$ cat config.mk
export PLATFORM = asap7
export DESIGN_NAME = shift_add_seq_multiplier
export DESIGN_NICKNAME = d
export VERILOG_FILES = /design/src/rtl/shift_add_seq_multiplier.sv
export SDC_FILE = /design/constraint.sdc
export NUM_CORES = 1
export LEC_CHECK = 0
export ABC_CLOCK_PERIOD_IN_PS = 465
export BUFFER_PORTS_ARGS = -buffer_cell BUFx2_ASAP7_75t_R
export CORE_MARGIN = 2
export CORE_UTILIZATION = 30
export CORNER = TC
export CTS_CLUSTER_SIZE = 20
export DETAILED_ROUTE_END_ITERATION = 8
export GPL_ROUTABILITY_DRIVEN = 0
export PLACE_DENSITY_LB_ADDON = 0.2
export SLEW_MARGIN = 20
export SYNTH_ARGS = -nofsm -noshare
export SYNTH_HDL_FRONTEND = slang
export SYNTH_SLANG_ARGS = --single-unit
$ cat constraint.sdc
# times in ps, capacitances in fF
create_clock -name clk -period 465 [get_ports clk]
set_input_delay 69.75 -clock clk [delete_from_list [all_inputs] [get_ports clk]]
set_output_delay 69.75 -clock clk [all_outputs]
set_load 3 [all_outputs]
$ cat src/rtl/shift_add_seq_multiplier.sv
// Sequential shift-and-add multiplier: WIDTH x WIDTH -> 2*WIDTH, one multiplier bit per clock (define SIGNED_MODE_EN to add a two's complement mode).
// Latency: out_valid in the (WIDTH+1)th cycle after the accept cycle; initiation interval WIDTH+2.
// Backpressure: in_ready only in IDLE; DONE holds prod and out_valid until out_ready.
module shift_add_seq_multiplier #(
    parameter int WIDTH = 8,
    parameter int CNT_W = $clog2(WIDTH) + 1
) (
    input  logic                 clk,
    input  logic                 rst,
    input  logic                 in_valid,
    output logic                 in_ready,
    input  logic [WIDTH-1:0]     a,
    input  logic [WIDTH-1:0]     b,
`ifdef SIGNED_MODE_EN
    input  logic                 signed_mode,
`endif
    output logic                 out_valid,
    input  logic                 out_ready,
    output logic [2*WIDTH-1:0]   prod,
    output logic                 busy
);

    typedef enum logic [1:0] {
        IDLE = 2'd0,
        CALC = 2'd1,
        DONE = 2'd2
    } state_t;

    localparam logic [CNT_W-1:0] LAST_CNT = CNT_W'(WIDTH - 1);

    state_t               state, state_nxt;
    logic [2*WIDTH-1:0]   mcand;
    logic [WIDTH-1:0]     mplier;
    logic [2*WIDTH-1:0]   acc;
    logic [CNT_W-1:0]     cnt;
    logic                 sign;

    logic [WIDTH-1:0]     op_a, op_b;
    logic                 sign_in;
    logic [2*WIDTH-1:0]   acc_sum;
    logic                 last_step;

    // Signed operands are reduced to magnitudes; -2^(WIDTH-1) maps to itself, which
    // read as unsigned is exactly its magnitude.
`ifdef SIGNED_MODE_EN
    always_comb begin
        op_a    = (signed_mode && a[WIDTH-1]) ? -a : a;
        op_b    = (signed_mode && b[WIDTH-1]) ? -b : b;
        sign_in = signed_mode & (a[WIDTH-1] ^ b[WIDTH-1]);
    end
`else
    always_comb begin
        op_a    = a;
        op_b    = b;
        sign_in = 1'b0;
    end
`endif

    assign acc_sum   = mplier[0] ? (acc + mcand) : acc;
    assign last_step = (cnt == LAST_CNT);

    always_ff @(posedge clk) begin
        if (rst) begin
            state <= IDLE;
        end else begin
            state <= state_nxt;
        end
    end

    always_comb begin
        state_nxt = state;
        in_ready  = 1'b0;
        out_valid = 1'b0;
        busy      = 1'b0;
        case (state)
            IDLE: begin
                in_ready = 1'b1;
                if (in_valid) begin
                    state_nxt = CALC;
                end
            end
            CALC: begin
                busy = 1'b1;
                if (last_step) begin
                    state_nxt = DONE;
                end
            end
            DONE: begin
                busy      = 1'b1;
                out_valid = 1'b1;
                if (out_ready) begin
                    state_nxt = IDLE;
                end
            end
            default: state_nxt = IDLE;
        endcase
    end

    always_ff @(posedge clk) begin
        if (rst) begin
            mcand  <= '0;
            mplier <= '0;
            acc    <= '0;
            cnt    <= '0;
            sign   <= 1'b0;
            prod   <= '0;
        end else begin
            case (state)
                IDLE: begin
                    if (in_valid) begin
                        mcand  <= {{WIDTH{1'b0}}, op_a};
                        mplier <= op_b;
                        acc    <= '0;
                        cnt    <= '0;
                        sign   <= sign_in;
                    end
                end
                CALC: begin
                    acc    <= acc_sum;
                    mcand  <= mcand << 1;
                    mplier <= mplier >> 1;
                    cnt    <= cnt + CNT_W'(1);
                    if (last_step) begin
                        prod <= sign ? -acc_sum : acc_sum;
                    end
                end
                default: ;
            endcase
        end
    end

endmodule

# [After elaboration in Yosys (flattened, before gate mapping)]
# Index checks and enable logic that the tools add are counted.
[word_totals] register_bits=62 inputBits=20 output_inout_bits=19 word_cells=36
[classes] add_sub_neg=2 n_eq_ne=6 mux=16 n_reduce_logical=6
[op_table] cell="16-bit one-hot mux with 2 select lines" n=2
[op_table] cell="16-bit 2-to-1 mux" n=3
[op_table] cell="16-bit adder" n=1
[op_table] cell="8-bit one-hot mux with 2 select lines" n=1
[op_table] cell="8-bit 2-to-1 mux" n=1
[op_table] cell="4-bit one-hot mux with 2 select lines" n=1
[op_table] cell="2-bit 2-to-1 mux" n=3
[op_table] cell="2-bit inequality test, second input constant" n=3
[op_table] cell="2-bit one-hot mux with 3 select lines" n=1
[op_table] cell="4-bit by 1-bit adder with 4-bit output, second input constant" n=1
[op_table] cell="4-bit by 3-bit equality test with 1-bit output, second input constant" n=1
[op_table] cell="4-bit 2-to-1 mux" n=1
[op_table] cell="2-bit AND reduction" n=2
[op_table] cell="1-bit 2-to-1 mux" n=3
[op_table] cell="3-bit AND reduction" n=1
[op_table] cell="2-bit by 1-bit equality test with 1-bit output, second input constant" n=1
[op_table] cell="2-bit equality test, second input constant" n=1
[op_table] cell="2-bit zero test" n=1
[op_table] cell="2-bit nonzero test" n=1
[op_table] cell="2-bit OR reduction" n=1

# [Depth between registers and ports, before layout]
# Gate-level depths: netlist of run 1.
[logic_depth] ltp_word=3 mapped_depth=10 depth_no_buf=10

# [Worst setup path before layout of run 1]
# No wires, ideal clock.
[synth_timing] path_type="reg2reg" from="reg acc[0]" to="reg acc[12]" setup_time_ps=21.6 arrival_time_ps=331.8 required_ps=443.4 setup_slack_ps=111.6 path_stages_with_launch=11 n_path_buf=0 synth_period_minus_slack_ps=353.4 cell_sequence="DFFHQNx1 NOR2x1 FAx1 MAJx2 OR4x1 AO31x2 AO31x2 XNOR2x2 OA21x2 OR3x1 AOI21x1"
[synth_between] elab_chain_cells=3
[synth_rtl] item="start: declaration" line_no="34" source="logic [2*WIDTH-1:0] acc;"
[synth_rtl] item="start signal: assignment" line_no="119" source="acc <= acc_sum;"
[synth_rtl] item="16-bit adder" line_no="59" source="assign acc_sum = mplier[0] ? (acc + mcand) : acc;"
[synth_rtl] item="16-bit 2-to-1 mux" line_no="59"
[synth_rtl] item="16-bit one-hot mux with 2 select lines" line_no="108" source="case (state)"
# Every way passes these cells.
# A chain may end at the register's enable or synchronous reset.

# [Worst setup path in the final report of run 1]
[layout_timing] from="reg acc[0]" to="reg prod[14]"
[layout_between] elab_chain_cells=2
[layout_rtl] item="16-bit adder" line_no="59"
[layout_rtl] item="16-bit 2-to-1 mux" line_no="59"
[layout_rtl] item="end signal: assignment" line_no="124" source="prod <= sign ? -acc_sum : acc_sum;"
[layout_rtl] item="end: declaration" line_no="19" source="output logic [2*WIDTH-1:0] prod,"
# Every way passes these cells.

==> flow_summary_export.csv, run 1 <==
group,metric,value,unit
status,status,"finished clean",
power,leakage,0.05648,µW
synth,syn_nets,460,
floorplanning,core_region_area,185.2,µm²
setup_path,path_max_fanout,5,
drt,routed_wl,1182,µm
setup_path,required,513,ps
placement,placed_cells,546,
synth,ys_ff_latch,62,
setup_path,cp_slowest_cell,"DFFHQNx1",
min_path,hold_class,"in2reg",
sta,rsz0062_at_grt,"false",
setup_path,cp_top_family,"compound AO/OA/AOI/OAI gates",
cts,clockBufferDepth,2,
sta,skew,4.273,ps
global_route,grt_pass1_vias,3572,
sta,setup_tns,0,ps
setup_path,arrival,415,ps
setup_path,worst-path-buf-inv,0,
floorplanning,std_cell_rows,50,
synth,yosysUniqueCellTypes,36,
floorplanning,initial_utilization,30.91,%
synth,syn_inst,439,
finish,postLayoutCoreUtil,33.83,%
synth,seq_area_frac_synth,31.58,%
cts,postCtsHoldBufs,0,
setup_path,endpoint_kind,"flip-flop",
placement,hpwl,829.2,µm
global_route,overflow,0,
setup_path,crit_type,"reg2reg",
floorplanning,die_w,17.81,µm
global_route,track_usage,4.554,%
finish,antennaDiodeCount,0,
finish,fillers,900,
floorplanning,pin_count,39,
synth,ys.warnings.count,1,
cts,h-tree-depth,3,
sta,min_period,366.7,ps
cts,clk-insertion-delay-late,64,ps
drt,routedWlPerCell,2.103,µm
sta,setup_violations,0,
drt,drt_first_pass_iters,3,
finish,multiInputGateArea,34.64,µm²
power,irDropWorstVdd,0.001510,V
sta,maxSlewViolCount,0,
drt,viasPerCell,6.804,
placement,io_buffers,38,
cts,postCtsSetupRepairBufs,0,
floorplanning,die_area,317.3,µm²
sta,slew_headroom,43.68,%
sta,period_share,78.86,%
power,power_density,5500,mW/mm²
global_route,grt_pass1_wl,1847,µm
drt,drc,0,
drt,m2_length,529,µm
synth,syn_area,57.24,µm²
floorplanning,fp.dieH,17.81,µm
drt,ant_nets,0,
job,maxCapViolations,0,
finish,instances_no_fill,562,
setup_path,slowest_delay,71,ps
drt,wl_m4,81,µm
sta,hold_violations,0,
cts,cts_sinks,62,
cts,path_clk_slew,21,ps
sta,hold_slack,30.32,ps
synth,syn_area_per_cell,0.1304,µm²
finish,drive_gt1_share,42.42,%
finish,fin_nets,478,
cts,ctsResizeCount,0,
finish,area_growth,9.425,%
setup_path,start_kind,"flip-flop",
drt,wl_m3,547,µm
sta,tightest_slew,180.2,ps
cts,cts_tree,"built",
cts,cts_root_buffer,"BUFx4",
drt,vias,3824,
global_route,grt_max_degree,44,
setup_path,crit_path_frequent_cell,"OA21x2",
drt,drtIter0Drc,68,
finish,regArea,18.08,µm²
setup_path,crit_chain,"NOR2x1 > FAx1 > MAJx2 > OR4x1 > AO31x2 > OA21x2 > OA21x2 > XOR2x2 > AO21x1 > AOI21x1",
sta,max_freq,2727,MHz
cts,cts_buffers,9,
## layer usage
metal | up-vias | track usage (%) | share of wire, %
M7 | - | 0 | 0
M6 | 0 | 0 | 0
M5 | 0 | 1.117 | 2.0
M4 | 26 | 2.207 | 6.9
M3 | 135 | 8.550 | 46
M2 | 2118 | 10.34 | 45
M1 | 1545 | - | -
## through the flow
step	setup WS (ps)	instance area, µm²	power, µW
2_1_floorplan	111.6	57.24	212.7
3_3_place_gp	104.1	60.73	219.7
3_5_place_dp	101.9	60.73	219.8
4_1_cts	98.77	62.64	347.5
5_1_grt	89.92	62.64	354.3
6_report	98.31	62.64	344.5
## cells in the final DEF (no fill, tap or decap), types with 16 or more instances in the layout
cell	count
XOR2x2	19
AND2x2	27
NOR2x1	22
NAND2x1	30
DFFHQNx1	62
AOI211x1	16
OR3x1	21
BUFx2	39
OA211x2	25
AND3x1	17
INVx1	39
## path summary, 6_finish.rpt
path / start / to / slack (ps) / cells after the start
worst min-delay path: out_ready / state[1]$_SDFFE_PP0P_ / 30 / 3
worst max-delay path: acc[0]$_SDFFE_PP0P_ / prod[14]$_SDFFE_PP0P_ / 98 / 10
worst min register to register: mplier[2]$_SDFFE_PP0P_ / mplier[2]$_SDFFE_PP0P_ / 57 / 1
worst max register to register: acc[0]$_SDFFE_PP0P_ / prod[14]$_SDFFE_PP0P_ / 98 / 10
## Yosys cell counts
cell	count	area, µm²
DFFHQNx1	62	18.08
INVx1	39	1.706
BUFx2	35	2.552
NAND2x1	30	2.624
AND2x2	27	2.362
OA211x2	25	2.916
NOR2x1	22	1.925
OR3x1	21	1.837
XOR2x2	19	3.047
AND3x1	17	1.487
AOI211x1	16	2.799
OA21x2	15	1.531
OR2x2	15	1.312
XNOR2x2	15	2.406
MAJx2	11	1.443
OAI22x1	11	1.604
AO21x1	8	0.6998
AO32x1	8	0.9331
AOI21x1	7	0.8165
OAI21x1	5	0.5832
AND4x1	4	0.4082
AO22x1	4	0.5249
AO221x1	3	0.4374
AO31x2	3	0.6998
BUFx3	3	0.2624
AO221x2	2	0.3208
OR4x1	2	0.2041
XNOR2x1	2	0.3499
AND5x1	1	0.1166
AO211x2	1	0.2333
AOI22x1	1	0.1458
FAx1	1	0.2041
NOR3x1	1	0.1604
OA222x2	1	0.1750
OA31x2	1	0.2187
OR5x1	1	0.1166
## worst reg2reg max path, delay by kind of cell, from the launching register on
family	cells	stage delay [ps]
AO/OA/AOI/OAI	5	118
flip-flops	1	71
adder cells (fa/ha/maj)	2	68
AND/OR/NAND/NOR	2	67
XOR/XNOR	1	29
## logic make-up after synthesis
family                     Yosys count  share of synthesized area, %
AOI/OAI and AO/OA                  111                         25.57
xor gates and xnor gates            36                         10.14
DFF                                 62                         31.58
and+or+nand+nor                    141                         21.93
buffers and inverters               77                         7.896
adders and majority gates           12                         2.878
## report_power, final
part / switching, µW / leakage [µW] / total, µW / internal, µW
clock network: 59.3 / 0.00241 / 132 / 72.2
registers: 5.83 / 0.0137 / 168 / 162
logic: 24.7 / 0.0404 / 44.7 / 20.0
total: 89.8 / 0.0565 / 344 / 255
## state kept, by name, summed over array words and instances, names as in the netlist
register  flops
acc          16
mcand        16
prod         16
mplier        8
cnt           4
state         2
## final cells by class
class                      instances  area share, %
inverter                          39          2.723
clock buffer                      15          2.933
clock inverter                     1         0.1164
timing repair buffer              45          5.400
tap                              100          4.655
multi-input combinational        300          55.31
sequential                        62          28.86
(Power assumes the default switching activity.)
==> run 2: changes to the inputs <==
--- a/config.mk
+++ b/config.mk
@@ -5,7 +5,7 @@
 export SDC_FILE = /design/constraint.sdc
 export NUM_CORES = 1
 export LEC_CHECK = 0
-export ABC_CLOCK_PERIOD_IN_PS = 465
+export ABC_CLOCK_PERIOD_IN_PS = 330
 export BUFFER_PORTS_ARGS = -buffer_cell BUFx2_ASAP7_75t_R
 export CORE_MARGIN = 2
 export CORE_UTILIZATION = 30
==> constraint.sdc (replaced) <==
# times in ps, capacitances in fF
create_clock -name clk -period 330 [get_ports clk]
set_input_delay 49.5 -clock clk [delete_from_list [all_inputs] [get_ports clk]]
set_output_delay 49.5 -clock clk [all_outputs]
set_load 3 [all_outputs]
==> flow_summary_export.csv, run 2 (same netlist as run 1, synthesis figures left out) <==
group,metric,value,unit
drt,viasPerCell,6.699,
power,power_density,7023,mW/mm²
cts,clk-insertion-delay-late,63,ps
global_route,grt_pass1_vias,3736,
sta,slew_headroom,55.26,%
power,p_switching,123.7,µW
finish,fin_nets,524,
min_path,hold_end,"state[1]$_SDFFE_PP0P_",
drt,drt_first_pass_iters,2,
sta,skew,4.065,ps
global_route,grt_pass1_wl,1912,µm
setup_path,crit_type,"reg2reg",
drt,vias,4066,
drt,routedWlPerCell,2.003,µm
drt,routed_wl,1216,µm
placement,placed_cells,587,
finish,reg.largest.list,"acc (16), mcand (16), prod (16)",
cts,cts_buffers,9,
drt,wl_m3,554,µm
setup_path,reg2reg_depth,8,
power,irDropWorstVdd,0.001929,V
finish,final_common_cell,"DFFHQNx1",
finish,antennaDiodeCount,0,
cts,postCtsHoldBufs,0,
power,p_int,343.9,µW
placement,io_buffers,38,
cts,cts_root_buffer,"BUFx4",
floorplanning,die_area,317.3,µm²
finish,area_growth,16.35,%
cts,cts_sinks,62,
drt,m2_length,549,µm
setup_path,startpoint,"mcand[1]$_SDFFE_PP0P_",
placement,hpwl,871.6,µm
power,p_comb_share,15.5,%
sta,period_share,105.3,%
status,violations,"negative setup slack",
setup_path,regToRegEndpoint,"acc[13]$_SDFFE_PP0P_",
floorplanning,initial_utilization,30.91,%
setup_path,arrival,398,ps
global_route,overflow,0,
global_route,track_usage,4.711,%
drt,ant_nets,0,
min_path,min_path_cells,3,
drt,drc,0,
sta,min_period,347.4,ps
setup_path,reg2reg_slack,-17,ps
power,power_frac_seq,50.2,%
finish,fin_area,66.60,µm²
sta,hold_violations,0,
drt,wl_m4,82,µm
min_path,hp-start,"out_ready",
sta,setup_violations,15,
drt,highest_layer,"M5",
power,p_sw_share,26.45,%
setup_path,path_max_fanout,4,
drt,drtIter0Drc,97,
floorplanning,die_w,17.81,µm
floorplanning,pin_count,39,
power,leakage,0.06538,µW
floorplanning,core_region_area,185.2,µm²
sta,tightest_slew,143.2,ps
cts,path_clk_slew,21,ps
setup_path,start_kind,"flip-flop",
floorplanning,fp.dieH,17.81,µm
setup_path,r2r-start,"mcand[1]$_SDFFE_PP0P_",
setup_path,crit_chain,"OA211x2 > OR3x1 > OA31x2 > OA211x2 > AO21x1 > XOR2x2 > AND5x1 > AO21x1",
finish,drive_gt1_share,48.13,%
sta,fin_ws,-17.36,ps
min_path,hold_class,"in2reg",
job,maxCapViolations,0,
power,p_clk_share,34.3,%
global_route,grt_max_degree,44,
floorplanning,std_cell_rows,50,
setup_path,cp_slowest_cell,"DFFHQNx1",
setup_path,required,380,ps
sta,rsz0062_at_grt,"true",
sta,max_freq,2879,MHz
status,status,"finished, violations left",
finish,postLayoutCoreUtil,35.97,%
cts,h-tree-depth,3,
cts,clockBufferDepth,2,
cts,cts_tree,"built",
finish,instances_no_fill,607,
sta,maxSlewViolCount,0,
setup_path,endpoint_kind,"flip-flop",
finish,layout_common_cells,"62 x DFFHQNx1, 50 x BUFx3, 41 x BUFx2, 38 x INVx1, 30 x NAND2x1",
placement,place_area,64.43,µm²
setup_path,slowest_delay,65,ps
-- run 2: changes by cell type in the layout (fill, tap and decap cells not counted), sizes merged --
cell  change
INV       -1
BUF      +46
-- run 2: power by group through the flow --
stage | sequential (µW) | clock, µW | combinational, µW
floorplan | 243 | 0 | 56.6
global placement | 244 | 0 | 72.2
detailed placement | 244 | 0 | 72.3
CTS | 235 | 165 | 73.0
global route | 235 | 173 | 76.2
finish | 235 | 161 | 72.3
-- run 2: area by class of cell --
type | instances | area (µm²)
Fill cell | 901 | 118.6
Clock buffer | 15 | 1.575
Inverter | 39 | 1.720
Tap cell | 100 | 2.916
Multi-Input combinational cell | 300 | 34.73
Timing Repair Buffer | 91 | 7.582
Sequential cell | 62 | 18.08
-- run 2: routing by layer --
layer,global-route usage (%),vias to the layer above
M2,10.76,2245
M5,1.581,0
M1,-,1636
M3,8.773,159
M7,0,-
M4,1.902,26
M6,0,0
-- run 2: worst max-delay path: cells and delay by family, from the launching register on --
kind | cells | cell delay (ps)
AND/OR/NAND/NOR | 2 | 74
flip-flops | 1 | 65
XOR/XNOR | 1 | 36
AO/OA/AOI/OAI | 5 | 157
-- run 2: repair_timing --
item,CTS,global route
pin swaps,19,6
resized for setup,2,3
endpoints found under the setup margin,21,22
setup buffers,4,1
-- run 2: stage by stage --
step	worst slack [ps]	power (µW)	setup TNS, ps	hold WS [ps]
2_1_floorplan	-23.05	299.7	-171.9	55.42
3_5_place_dp	-31.95	315.9	-367.0	57.18
4_1_cts	-16.38	472.8	-138.9	6.506
6_report	-17.36	467.7	-141.8	10.13
5_1_grt	-24.05	483.9	-304.4	5.032
3_3_place_gp	-26.05	315.8	-301.6	57.47
-- run 2: how the worst max path moves through the flow --
stage                                 to  slack, ps  cells past startpoint
floorplan           acc[12]$_SDFFE_PP0P_        -23                     10
global placement    acc[12]$_SDFFE_PP0P_        -26                     10
detailed placement  acc[12]$_SDFFE_PP0P_        -32                     10
CTS                 acc[13]$_SDFFE_PP0P_        -16                      8
global route        acc[13]$_SDFFE_PP0P_        -24                      8
finish              acc[13]$_SDFFE_PP0P_        -17                      8
==> run 3: changes to the inputs <==
--- a/config.mk
+++ b/config.mk
@@ -18,3 +18,4 @@
 export SYNTH_ARGS = -nofsm -noshare
 export SYNTH_HDL_FRONTEND = slang
 export SYNTH_SLANG_ARGS = --single-unit
+export TNS_END_PERCENT = 10
==> flow_summary_export.csv, run 3 (same netlist as run 1, synthesis figures left out) <==
group,metric,value,unit
status,status,"finished, violations left",
status,violations,"negative setup slack",
finish,reg.largest.list,"acc (16), mcand (16), prod (16)",
global_route,overflow,0,
floorplanning,pin_count,39,
min_path,hold_class,"in2reg",
placement,hpwl,866.8,µm
drt,wl_m3,568,µm
cts,postCtsHoldBufs,0,
floorplanning,fp.dieH,17.81,µm
setup_path,start_kind,"flip-flop",
setup_path,startpoint,"acc[1]$_SDFFE_PP0P_",
global_route,grt_pass1_wl,1911,µm
power,leakage,0.06555,µW
placement,pre_cts_ws,-28.85,ps
finish,final_common_cell,"DFFHQNx1",
sta,period_share,106.2,%
finish,fin_nets,524,
setup_path,endpoint_kind,"flip-flop",
sta,rsz0062_at_grt,"true",
drt,routed_wl,1206,µm
finish,antennaDiodeCount,0,
setup_path,r2r-start,"acc[1]$_SDFFE_PP0P_",
setup_path,required,388,ps
setup_path,path_max_fanout,5,
sta,fin_ws,-20.33,ps
cts,cts_root_buffer,"BUFx4",
global_route,grt_max_degree,44,
min_path,hp-start,"out_ready",
setup_path,arrival,408,ps
setup_path,crit_chain,"OA211x2 > OR3x1 > OA31x2 > BUFx3 > OA211x2 > XOR2x2 > AND2x2 > XNOR2x2 > AO32x1",
sta,setup_violations,20,
placement,placed_cells,590,
setup_path,crit_path_frequent_cell,"OA211x2",
power,p_int,347.6,µW
power,p_switching,132.2,µW
drt,drt_first_pass_iters,4,
global_route,track_usage,4.689,%
global_route,grt_pass1_vias,3788,
floorplanning,std_cell_rows,50,
drt,wl_m4,72,µm
cts,clk-insertion-delay-late,64,ps
sta,maxSlewViolCount,0,
finish,instances_no_fill,608,
sta,min_period,350.3,ps
placement,io_buffers,38,
global_route,m4_usage,1.768,%
power,p_sw_share,27.55,%
sta,skew,4.190,ps
global_route,grt.busiest_layer,"M2",
power,power_frac_seq,48.8,%
sta,setup_tns,-230.6,ps
cts,clockBufferDepth,2,
power,power,479.8,µW
finish,layout_common_cells,"62 x DFFHQNx1, 50 x BUFx3, 38 x INVx1, 38 x BUFx2, 30 x NAND2x1",
power,p_comb_share,15.2,%
drt,routedWlPerCell,1.984,µm
drt,ant_nets,0,
finish,drive_gt1_share,48.23,%
drt,viasPerCell,6.641,
setup_path,reg2reg_depth,9,
drt,vias,4038,
sta,tightest_slew,107.5,ps
drt,drtIter0Drc,97,
setup_path,reg2reg_slack,-20,ps
cts,cts_tree,"built",
finish,area_growth,16.68,%
floorplanning,die_w,17.81,µm
cts,path_clk_slew,22,ps
power,power_density,7184,mW/mm²
min_path,hold_end,"state[1]$_SDFFE_PP0P_",
sta,max_freq,2854,MHz
cts,h-tree-depth,3,
drt,m2_length,540,µm
floorplanning,die_area,317.3,µm²
setup_path,cp_slowest_cell,"DFFHQNx1",
job,maxCapViolations,0,
floorplanning,initial_utilization,30.91,%
global_route,grt_use_m2,10.84,%
global_route,use_m3,8.885,%
setup_path,slowest_delay,68,ps
sta,hold_violations,0,
setup_path,crit_type,"reg2reg",
min_path,min_path_cells,3,
sta,slew_headroom,66.39,%
cts,cts_sinks,62,
floorplanning,core_region_area,185.2,µm²
setup_path,regToRegEndpoint,"acc[7]$_SDFFE_PP0P_",
cts,cts_buffers,9,
power,p_clk_share,36.0,%
drt,drc,0,
sta,hold_slack,9.750,ps
power,irDropWorstVdd,0.001970,V
## run 3: per-layer routing
layer / vias up / share of wire, %
M7: - / 0
M4: 27 / 6.0
M5: 0 / 2.0
M2: 2226 / 45
M1: 1637 / -
M3: 148 / 47
M6: 0 / 0
## run 3: how the worst max path moves through the flow
stage | end | slack (ps)
after floorplan | acc[12]$_SDFFE_PP0P_ | -23
after global routing | acc[12]$_SDFFE_PP0P_ | -29
after global placement | prod[14]$_SDFFE_PP0P_ | -27
after detailed placement | prod[14]$_SDFFE_PP0P_ | -29
final | acc[7]$_SDFFE_PP0P_ | -20
after CTS | acc[12]$_SDFFE_PP0P_ | -22
## run 3: critical path: cells and delay by family, from the launching register on
family | cells | cell delay [ps]
AOI/OAI and AO/OA | 4 | 135
xor gates and xnor gates | 2 | 69
buffers and inverters | 1 | 20
DFF | 1 | 68
and+or+nand+nor | 2 | 53
## run 3: timing repair
action | in CTS | in global routing
setup endpoints to repair | 20 | 23
pin swaps | 23 | 7
cloned | 0 | 0
setup buffers | 2 | 0
gates resized for setup | 2 | 2
## run 3: through the flow
step,instance area [µm²],util (%)
floorplan,57.24,-
global placement,64.75,34.97
detailed placement,64.75,34.97
CTS,66.76,36.06
global route,66.79,36.07
finish,66.79,36.07
## run 3: power groups by stage
| stage | clock [µW] | sequential (µW) | combinational (µW) |
|---|---|---|---|
| after global placement | 0 | 243 | 72.8 |
| after global routing | 185 | 235 | 77.1 |
| final | 173 | 234 | 73.0 |
| after detailed placement | 0 | 243 | 73.0 |
| after CTS | 177 | 234 | 73.5 |
| after floorplan | 0 | 243 | 56.6 |
## run 3: cell type report
class,instances,area (µm²)
Fill cell,945,118.4
Multi-Input combinational cell,300,34.73
Sequential cell,62,18.08
Timing Repair Buffer,91,7.582
Tap cell,100,2.916
Inverter,39,1.720
Clock buffer,12,1.443
Clock inverter,4,0.3208
